## config.mk

```make
export PLATFORM = asap7
export DESIGN_NAME = hi_lo_unit
export DESIGN_NICKNAME = d
export VERILOG_FILES = /design/src/rtl/hi_lo_unit.sv
export SDC_FILE = /design/constraint.sdc
export NUM_CORES = 1
export LEC_CHECK = 0
export ABC_AREA = 1
export ABC_CLOCK_PERIOD_IN_PS = 180
export BUFFER_PORTS_ARGS = -buffer_cell BUFx2_ASAP7_75t_R
export CORE_UTILIZATION = 35
export CORNER = TC
export DETAILED_ROUTE_END_ITERATION = 10
export PLACE_DENSITY = 0.71
export SLEW_MARGIN = 5
export SYNTH_ARGS = -nofsm -noshare
export SYNTH_HDL_FRONTEND = slang
export SYNTH_SLANG_ARGS = --single-unit
```

## constraint.sdc

```tcl
# times in ps, capacitances in fF
create_clock -name Clk -period 180 [get_ports Clk]
set_clock_uncertainty 10 [all_clocks]
set_input_delay 9 -clock Clk [delete_from_list [all_inputs] [get_ports Clk]]
set_output_delay 9 -clock Clk [all_outputs]
set_load 1 [all_outputs]
```

## src/rtl/hi_lo_unit.sv

```systemverilog
// HI/LO register unit: MULT, MTHI, MTLO and, when HILO_ACCUM_EN is defined, two-cycle MADD/MSUB
// accumulate into the 64-bit {HI,LO} pair. Without HILO_ACCUM_EN, opcodes 100/101 act as NOP.
module hi_lo_unit (
  input  logic        Clk,
  input  logic        Rst,
  input  logic        OpValid,
  input  logic [2:0]  Op,
  input  logic [31:0] ALUResult,
  input  logic [31:0] ALUHiResult,
  input  logic [31:0] RsData,
  output logic [31:0] HiOut,
  output logic [31:0] LoOut,
  output logic        Busy,
  output logic        Accepted
);

  localparam logic [2:0] OpMult = 3'b001;
  localparam logic [2:0] OpMthi = 3'b010;
  localparam logic [2:0] OpMtlo = 3'b011;

  logic [31:0] hi_q, hi_d;
  logic [31:0] lo_q, lo_d;
  logic        busy;

`ifdef HILO_ACCUM_EN
  localparam logic [2:0] OpMadd = 3'b100;
  localparam logic [2:0] OpMsub = 3'b101;

  typedef enum logic {StIdle, StAccum} state_e;

  state_e      state_q, state_d;
  logic [63:0] prod_q, prod_d;
  logic        sub_q, sub_d;
  logic [63:0] acc_result;

  assign busy       = (state_q == StAccum);
  // Full 64-bit add/sub so the carry/borrow crosses from LO into HI; overflow wraps.
  assign acc_result = sub_q ? ({hi_q, lo_q} - prod_q) : ({hi_q, lo_q} + prod_q);
`else
  assign busy = 1'b0;
`endif

  assign Busy     = busy;
  assign Accepted = OpValid && !busy;
  assign HiOut    = hi_q;
  assign LoOut    = lo_q;

  always_comb begin
    hi_d = hi_q;
    lo_d = lo_q;
`ifdef HILO_ACCUM_EN
    state_d = state_q;
    prod_d  = prod_q;
    sub_d   = sub_q;
    if (state_q == StAccum) begin
      {hi_d, lo_d} = acc_result;
      state_d      = StIdle;
    end
`endif
    // Accepted is never high in the accumulate cycle, so the two updates cannot collide.
    if (Accepted) begin
      case (Op)
        OpMult: {hi_d, lo_d} = {ALUHiResult, ALUResult};
        OpMthi: hi_d = RsData;
        OpMtlo: lo_d = RsData;
`ifdef HILO_ACCUM_EN
        OpMadd, OpMsub: begin
          prod_d  = {ALUHiResult, ALUResult};
          sub_d   = (Op == OpMsub);
          state_d = StAccum;
        end
`endif
        default: ;
      endcase
    end
  end

  always_ff @(posedge Clk) begin
    if (Rst) begin
      hi_q <= 32'h0;
      lo_q <= 32'h0;
    end else begin
      hi_q <= hi_d;
      lo_q <= lo_d;
    end
  end

`ifdef HILO_ACCUM_EN
  always_ff @(posedge Clk) begin
    if (Rst) begin
      state_q <= StIdle;
      prod_q  <= 64'h0;
      sub_q   <= 1'b0;
    end else begin
      state_q <= state_d;
      prod_q  <= prod_d;
      sub_q   <= sub_d;
    end
  end
`endif

endmodule

```

# --- Word level (Yosys, flattened, before mapping) ---
# Cells that the tools add are included.
totals:
  regBits: 64
  inputBits: 102
  word_cells: 11
op_classes:
  eq_ne: 3
  mux: 2
  reduce_logical: 4
ops:
  columns: ["operator", "n"]
  rows:
  - ["case mux 32 bit (2 select lines)", 2]
  - ["equality test 3 x 2 -> 1 bit, second input constant", 2]
  - ["AND reduction 2 bit", 2]
  - ["nonzero test 2 bit", 2]
  - ["equality test 3 x 1 -> 1 bit, second input constant", 1]

# --- Longest topological paths before layout ---
# Gate-level depths: netlist of run 1.
depth:
  word_depth: 3
  mapped_depth: 7

# --- Worst setup path before layout of run 1 ---
# OpenSTA, ideal clock, no wires.
synth_timing:
  path_kind: "input to register"
  startpoint: "in Op[1]"
  endpoint: "reg hi_q[24], in the netlist HiOut[24]"
  setup_ps: 20.7
  t_arrival_ps: 162.0
  t_required_ps: 149.3
  path_slack_ps: -12.7
  stages: 7
  path_cell_list: "BUFx3 NAND2x2 INVx1 OAI21x1 BUFx3 NOR2x1 NOR2x1"
synth_via:
  elab_chain_cells: 3
  word_cells_on_any_way: 5
  classes_between: "eq/ne: 2; mux: 1; reduce/logical: 2"
synth_rtl:
  columns: ["item", "line_no", "source"]
  rows:
  - ["start: declaration", "7", "input logic [2:0] Op,"]
  - ["equality test 3 x 1 -> 1 bit / equality test 3 x 2 -> 1 bit (equally long branches)", "62", "case (Op)"]
  - ["nonzero test 2 bit (no line)", null, null]
  - ["AND reduction 2 bit (no line)", null, null]
  - ["end signal: assignment", "83", "hi_q <= hi_d;"]
  - ["end: declaration", "21", "logic [31:0] hi_q, hi_d;"]
# Parallel ways exist; a longest one is shown, timed or not.
# A chain may end at the register's enable or synchronous reset.

# --- Final worst setup path of run 1 ---
layout_timing:
  startpoint: "reg lo_q[30], in the netlist LoOut[30]"
  endpoint: "out LoOut[30]"
layout_rtl:
  columns: ["item", "line_no", "source"]
  rows:
  - ["start: declaration", "22", "logic [31:0] lo_q, lo_d;"]
  - ["start signal: assignment", "84", "lo_q <= lo_d;"]
  - ["end: declaration", "12", "output logic [31:0] LoOut,"]
# No word-level cell between the ends.

==> impl_metrics.yaml, run 1 <==
worst_setup_path:
  worstPathCellList: "INVx1 -> BUFx2"
  critPathKind: "flop to primary output"
  worst-endpoint-arrival_ps: 159
  cp.required_ps: 161
  cp_top_family: "flip-flops"
  critical-path-max-stage-delay_ps: 56
  cp.buffers_inverters: 2
  end_kind: "primary output"
  cp_slowest_cell: "DFFHQNx1"
  worst-path-max-fanout: 2
  cp-start-kind: "flop"
clock_network:
  cts.clk_slew.worst_paths_ps: 21
  tritoncts: "built"
  cts_root_buf: "BUFx4"
  post-cts-setup-buffer-count: 0
  htreeDepth: 3
  clock_sinks: 64
  numCtsBuffers: 9
  clock_latency_ps: 62
  clockBufferDepth: 2
route:
  dr_wl_m3_um: 865
  wl_m4_um: 161
  wl_per_cell_um: 1.652
  remaining_drc_errors: 0
  top_layer_used: "M5"
  drt-total-wl_um: 1730
  antenna_left: 0
  wl_m2_um: 607
  viasPerCell: 5.588
  drt_pass1_iterations: 2
  vias: 5851
  drt_iter0_markers: 50
finish:
  antennaDiodeCount: 0
  utilization: 0.5714
  layout-drive-gt1-share: 0.5342
  fill_cells: 842
  regArea_um2: 18.66
  nets: 1050
  multi_input_area_um2: 34.92
  syn_to_final_growth_pct: 60.12
  layout_common_cells: "BUFx2 (413), NAND2x1 (96), INVx1 (88), OAI21x1 (65), DFFHQNx1 (64)"
  final_common_cell: "BUFx2"
logic_synthesis:
  synth_warnings: 1
  netlist_instances: 531
  synth_area_leaders: "DFFHQNx1 (31%), NAND2x1 (14%), OAI21x1 (13%)"
  syn-cell-area_um2: 60.43
  yosysUniqueCellTypes: 13
  ys_ff_latch: 64
  synth_top_area_frac: 0.3088
  postSynthAreaPerCell_um2: 0.1138
  synth_top_area_cell: "DFFHQNx1"
  syn-num-nets: 633
  ys_seq_area_frac: 0.3088
die:
  core_um2: 169.4
  die_area_um2: 229.2
  initial_utilization: 0.3568
  num_rows: 48
  die-height_um: 15.14
  io_pins: 168
  die_w_um: 15.14
sta:
  report.final.slew_viol_count: 0
  slew_headroom: 0.7682
  finalSetupViolCount: 0
  hold_violations: 0
  fin_crit_ps: 178.2
  tightestPinTransition_ps: 74.18
  post-route-period-util: 0.9899
  fmax_mhz: 5612
  setup_tns_ps: 0
flow_run:
  drv_cap: 0
placed_design:
  numPortBuffers: 166
  gp_congestion: 0.5419
  hpwl_um: 1124
status:
  outcome: "completed"
global_routing:
  grt_pass1_vias: 5414
  gr-usage-all-layers: 0.08471
  overflow: 0
  grt_max_degree: 42
  grt_pass1_wl_um: 2492
pwr:
  ir_worst_vdd_uv: 3453
  power_leakage_nw: 90.33
  p_per_area_mw_per_mm2: 11350
worst_hold_path:
  hp-class: "input pin to flop"
## cell type report
class,count,share of cell area
Tap cell,96,0.02893
Tie cell,1,0.0004520
Inverter,101,0.04776
Timing Repair Buffer,442,0.3541
Sequential cell,64,0.1929
Clock buffer,14,0.01507
Multi-Input combinational cell,329,0.3609
## cells by family after synthesis
kind of cell / count (synthesis) / synth area share
AO/OA/AOI/OAI: 130 / 0.2432
buffers and inverters: 137 / 0.1175
flip-flops: 64 / 0.3088
other: 1 / 0.0007238
AND/OR/NAND/NOR: 199 / 0.3298
## where the power goes
part / internal (mW) / switching, mW
logic: 0.177 / 0.177
clock network: 0.139 / 0.147
registers: 0.450 / 0.00708
## state kept, by name (all words and copies together) (netlist names)
name	cells
HiOut	32
LoOut	32
## synthesized netlist by cell type, drive strengths merged
cell type and n:
INV 101, NAND2 98, NOR2 68, OAI21 65, DFFHQN 64, BUF 36
AOI21 33, NAND3 33, OA21 32, TIELO 1
## worst paths after layout
kind                                              from                endpoint  slack, ps  depth (start not counted)
worst max register to register  LoOut[30]$_SDFFE_PP0P_  LoOut[30]$_SDFFE_PP0P_         39                          4
worst max-delay path            LoOut[30]$_SDFFE_PP0P_               LoOut[30]          2                          2
worst min register to register  HiOut[23]$_SDFFE_PP0P_  HiOut[23]$_SDFFE_PP0P_         56                          3
worst min-delay path                        RsData[13]  HiOut[13]$_SDFFE_PP0P_          3                          6
## per-layer routing
metal	vias to the layer above	track usage
M1	2452	-
M2	2967	0.1794
M5	0	0.03661
M7	-	0
M4	101	0.03500
M6	0	0
M3	331	0.1636
## worst min-delay path: cells and delay by family
kind | cells | cell delay (ps)
buffers and inverters | 2 | 35
and+or+nand+nor | 4 | 45
## repair_timing
action	in CTS	in global routing
gates resized for setup	0	10
hold endpoints to repair	64	54
hold buffers	162	82
endpoints found under the setup margin	0	10
## metrics by stage
step           setup WS (ps)  hold slack [ps]  cells  area, um^2  total power, mW
4_1_cts                4.648           -25.61    965       90.64            1.066
5_1_grt               -3.924            1.494   1047       96.77            1.132
3_5_place_dp          -30.72            30.52    789       77.38           0.7410
3_3_place_gp          -27.84            30.37    789       77.38           0.7403
6_report               1.813            3.014   1047       96.77            1.098
2_1_floorplan         -3.350            8.453    531       61.28           0.6392
(Power assumes the default switching activity.)
==> inputs of run 2 (changes only) <==
==> constraint.sdc (replaced) <==
# times in ps, capacitances in fF
create_clock -name Clk -period 180 [get_ports Clk]
set_clock_uncertainty 10 [all_clocks]
set_input_delay 36 -clock Clk [delete_from_list [all_inputs] [get_ports Clk]]
set_output_delay 36 -clock Clk [all_outputs]
set_load 1 [all_outputs]
==> run 2 against run 1 <==
The run now ends with setup timing unresolved. Combinational power barely moved. Non-clock buffer count fell by 79. Utilization fell by 1.5 points. Clock-buffer cell count did not move. Fmax fell by 9.4%. Register-to-register slack got worse by 24 ps. Global-route usage barely moved. Largest cell class unchanged.
==> impl_metrics.yaml, run 2 (synthesis results as in run 1) <==
pwr:
  p_per_area_mw_per_mm2: 11600
  p_int_mw: 0.7625
  seq_power_share: 0.419
  netSwitchingFraction: 0.3017
  ir_worst_vdd_uv: 3214
  pwr-share-clk: 0.257
  combPwrFrac: 0.324
  power_leakage_nw: 97.05
  switchingPower_mw: 0.3294
  power_mw: 1.092
global_routing:
  overflow: 0
  grt_pass1_wl_um: 2449
  grt_max_degree: 26
  gr-usage-all-layers: 0.08430
  grt_pass1_vias: 5327
worst_hold_path:
  hp-class: "input pin to flop"
worst_setup_path:
  worst-endpoint-arrival_ps: 151
  critical-path-max-stage-delay_ps: 55
  end_kind: "primary output"
  cp.required_ps: 134
  worstPathCellList: "INVx2 -> BUFx3"
  cp.buffers_inverters: 2
  cp_top_family: "flip-flops"
  cp-start-kind: "flop"
  worst-path-max-fanout: 2
  critPathKind: "flop to primary output"
  cp_slowest_cell: "DFFHQNx1"
die:
  die-height_um: 15.14
  io_pins: 168
  initial_utilization: 0.3568
  num_rows: 48
  die_area_um2: 229.2
  core_um2: 169.4
  die_w_um: 15.14
placed_design:
  numPortBuffers: 166
  placed_cells: 793
  gp_congestion: 0.5575
  hpwl_um: 1165
  placed_cell_area_um2: 77.73
  dp_slack_ps: -57.66
finish:
  layout-drive-gt1-share: 0.5052
  fill_cells: 905
  utilization: 0.5560
  stdcell_area_um2: 94.16
  layout_common_cells: "BUFx2 (171), BUFx3 (169), NAND2x1 (96), INVx1 (79), OAI21x1 (65)"
  final_cells: 969
  syn_to_final_growth_pct: 55.80
  nets: 972
  final_common_cell: "BUFx2"
  antennaDiodeCount: 0
clock_network:
  numCtsBuffers: 9
  htreeDepth: 3
  clock_sinks: 64
  clock_latency_ps: 61
  tritoncts: "built"
  cts_root_buf: "BUFx4"
  cts.clk_slew.worst_paths_ps: 23
  clockBufferDepth: 2
route:
  remaining_drc_errors: 0
  antenna_left: 0
  viasPerCell: 5.564
  vias: 5392
  drt-total-wl_um: 1633
  drt_iter0_markers: 49
  wl_per_cell_um: 1.685
  drt_pass1_iterations: 3
sta:
  whs_ps: 2.524
  fin_crit_ps: 196.7
  fmax_mhz: 5083
  tightestPinTransition_ps: 83.79
  finalSetupViolCount: 64
  rsz0062_at_grt: "yes"
  post-route-period-util: 1.093
  setup_tns_ps: -818.3
  slew_headroom: 0.7382
  hold_violations: 0
  final.setup.worst_slack_ps: -16.74
  report.final.slew_viol_count: 0
status:
  outcome: "complete, but fails checks"
  violations: "setup timing"
flow_run:
  drv_cap: 0
==> run 2: cell types whose count changed in the layout (fill, tap and decap cells not counted) <==
cell     previous run  this run
INVx1              88        79
BUFx4f              1         6
BUFx3              12       169
BUFx12f             0         2
BUFx10              3         2
BUFx2             413       171
NOR2x2              5         8
NOR2x1             63        61
INVx2              12        21
==> run 2: per-layer routing <==
layer  wire length (um)  track usage  up-vias
M7                    0            0        -
M6                    0            0        0
M1                    -            -     2297
M3                  792       0.1693      284
M5                  132      0.05014        0
M4                  137      0.03032      114
M2                  570       0.1631     2697
==> run 2: path summary, 6_finish.rpt <==
kind                                from  depth (start not counted)  slack (ps)                endpoint
hold / removal            ALUHiResult[6]                          5           3   HiOut[6]$_SDFFE_PP0P_
hold reg to reg   HiOut[15]$_SDFFE_PP0P_                          3          58  HiOut[15]$_SDFFE_PP0P_
setup / recovery  HiOut[14]$_SDFFE_PP0P_                          2         -17               HiOut[14]
setup reg to reg  LoOut[23]$_SDFFE_PP0P_                          6          14  LoOut[23]$_SDFFE_PP0P_
==> run 2: power by group through the flow <==
stage	clock (mW)	combinational, mW	sequential (mW)
after floorplan	0	0.168	0.472
after global routing	0.295	0.371	0.458
after global placement	0	0.269	0.473
final	0.280	0.354	0.458
after detailed placement	0	0.269	0.473
after CTS	0.283	0.331	0.458
==> run 2: area by class of cell <==
type	count	area [um^2]	area share
clock buffers	14	1.414	0.01502
inverters	101	4.753	0.05048
multi-input cells	330	35.18	0.3736
flip-flops and latches	64	18.66	0.1982
well taps	96	2.799	0.02973
tie cells	1	0.04374	0.0004645
repair buffers	363	31.30	0.3325
==> run 2: what timing repair did <==
| item | in CTS | in global routing |
|---|---|---|
| setup buffers | 56 | 33 |
| endpoints found under the hold margin | 35 | 0 |
| endpoints found under the setup margin | 64 | 73 |
| gates resized for setup | 80 | 18 |
| gates cloned | 0 | 6 |
| pin swaps | 0 | 2 |
| hold buffers | 67 | 0 |
==> run 2: worst reg2reg max path: cells and delay by family (launching register included) <==
kind / cells / stage delay (ps)
buf+inv: 4 / 68
flops: 1 / 54
compound gates: 2 / 25
==> inputs of run 3 (changes only) <==
Settings changed: ABC_CLOCK_PERIOD_IN_PS 180 to 210, PLACE_DENSITY 0.71 to 0.69.
Clock period 180 ps to 210 ps, I/O delays scaled along.
==> run 3 against run 2 <==
Flip-flop and latch count unchanged. Clock-buffer cell count up 2. Largest power group unchanged. Final area down 9.4%. The run now ends clean. Via count down 7.7%. Non-clock buffer count down 95.
==> impl_metrics.yaml, run 3 (synthesis results as in run 1) <==
worst_setup_path:
  rr_worst_depth: 4
  cp_slowest_cell: "DFFHQNx1"
  worstPathCellList: "INVx1 -> BUFx3"
  critical-path-max-stage-delay_ps: 52
  r2r_slack_ps: 79
  cp.required_ps: 158
  r2r_start: "LoOut[4]$_SDFFE_PP0P_"
  startpoint: "HiOut[18]$_SDFFE_PP0P_"
  cp-start-kind: "flop"
  end_kind: "primary output"
  endpoint: "HiOut[18]"
  worst-endpoint-arrival_ps: 152
  r2r-end: "LoOut[4]$_SDFFE_PP0P_"
  worst-path-max-fanout: 2
  critPathKind: "flop to primary output"
route:
  viasPerCell: 5.690
  vias: 4979
  remaining_drc_errors: 0
  drt_iter0_markers: 22
  drt-total-wl_um: 1486
  drt_pass1_iterations: 3
  antenna_left: 0
  wl_per_cell_um: 1.698
finish:
  nets: 876
  layout-drive-gt1-share: 0.4647
  final_cells: 875
  utilization: 0.5040
  syn_to_final_growth_pct: 41.23
  stdcell_area_um2: 85.35
  antennaDiodeCount: 0
  layout_common_cells: "BUFx2 (193), NAND2x1 (96), OAI21x1 (65), DFFHQNx1 (64), INVx1 (63)"
  final_common_cell: "BUFx2"
  fill_cells: 879
clock_network:
  clock_sinks: 64
  cts.clk_slew.worst_paths_ps: 22
  numCtsBuffers: 9
  clock_latency_ps: 61
  htreeDepth: 3
  cts_root_buf: "BUFx4"
  tritoncts: "built"
  clockBufferDepth: 2
placed_design:
  gp_congestion: 0.5712
  placed_cell_area_um2: 77.06
  placed_cells: 788
  numPortBuffers: 166
  hpwl_um: 1199
  dp_slack_ps: -34.39
pwr:
  netSwitchingFraction: 0.2908
  ir_worst_vdd_uv: 3530
  power_leakage_nw: 79.54
  seq_power_share: 0.416
  pwr-share-clk: 0.314
  combPwrFrac: 0.270
  p_int_mw: 0.6708
  p_per_area_mw_per_mm2: 11080
  power_mw: 0.9459
  switchingPower_mw: 0.2750
die:
  die_w_um: 15.14
  die-height_um: 15.14
  num_rows: 48
  die_area_um2: 229.2
  core_um2: 169.4
  io_pins: 168
  initial_utilization: 0.3568
sta:
  hold_violations: 0
  fin_crit_ps: 204.2
  slew_headroom: 0.7956
  whs_ps: 3.640
  rsz0062_at_grt: "yes"
  post-route-period-util: 0.9723
  report.final.slew_viol_count: 0
  tightestPinTransition_ps: 65.42
  final.setup.worst_slack_ps: 5.824
  fmax_mhz: 4898
  setup_tns_ps: 0
  finalSetupViolCount: 0
global_routing:
  overflow: 0
  grt_max_degree: 25
  grt_pass1_vias: 4881
  gr-usage-all-layers: 0.07829
  grt_pass1_wl_um: 2269
status:
  outcome: "completed"
flow_run:
  drv_cap: 0
worst_hold_path:
  hp-class: "input pin to flop"
  holdPathStages: 4
[run 3: changes by cell type in the layout (fill, tap and decap cells not counted), moves of 3 or more]
cell    change
BUFx3     -112
BUFx2      +22
INVx1      -16
INVx2      +16
BUFx10      +4
BUFx4f      -3
[run 3: final cells by class]
type                            count  area (um^2)  share of cell area
Tie cell                            1      0.04374           0.0005125
Clock buffer                       16        1.954             0.02289
Inverter                          101        4.986             0.05842
Multi-Input combinational cell    329        34.98              0.4098
Sequential cell                    64        18.66              0.2187
Tap cell                           96        2.799             0.03280
Timing Repair Buffer              268        21.93              0.2569
[run 3: power by group through the flow]
| stage | Combinational [mW] | Clock, mW | Sequential (mW) |
|---|---|---|---|
| detailed placement | 0.229 | 0 | 0.406 |
| floorplan | 0.143 | 0 | 0.405 |
| CTS | 0.240 | 0.302 | 0.391 |
| global route | 0.270 | 0.314 | 0.394 |
| global placement | 0.227 | 0 | 0.405 |
| finish | 0.256 | 0.297 | 0.393 |
[run 3: worst min path at each step]
stage / startpoint / endpoint / slack, ps
6_report: ALUResult[6] / LoOut[6]$_SDFFE_PP0P_ / 4
3_5_place_dp: LoOut[22]$_SDFFE_PP0P_ / LoOut[22]$_SDFFE_PP0P_ / 57
3_3_place_gp: LoOut[17]$_SDFFE_PP0P_ / LoOut[17]$_SDFFE_PP0P_ / 57
5_1_grt: ALUResult[6] / LoOut[6]$_SDFFE_PP0P_ / 0.2
2_1_floorplan: RsData[0] / LoOut[0]$_SDFFE_PP0P_ / 41
4_1_cts: ALUResult[19] / LoOut[19]$_SDFFE_PP0P_ / 0.2
[run 3: layer usage]
layer  up-vias  track usage  wire [um]
M4         104      0.03534        159
M7           -            0          0
M2        2508       0.1664        557
M6           0            0          0
M5           0      0.03913         93
M3         261       0.1442        675
M1        2106            -          -
[run 3: worst max-delay path, delay by kind of cell, from the launching register on]
family,cells,cell delay [ps]
DFF,1,52
buffers and inverters,2,38
[run 3: repair_timing]
item,4_1_cts,5_1_grt
hold buffers,32,8
gates resized for setup,1,48
setup buffers,0,31
endpoints found under the setup margin,1,60
endpoints found under the hold margin,32,8
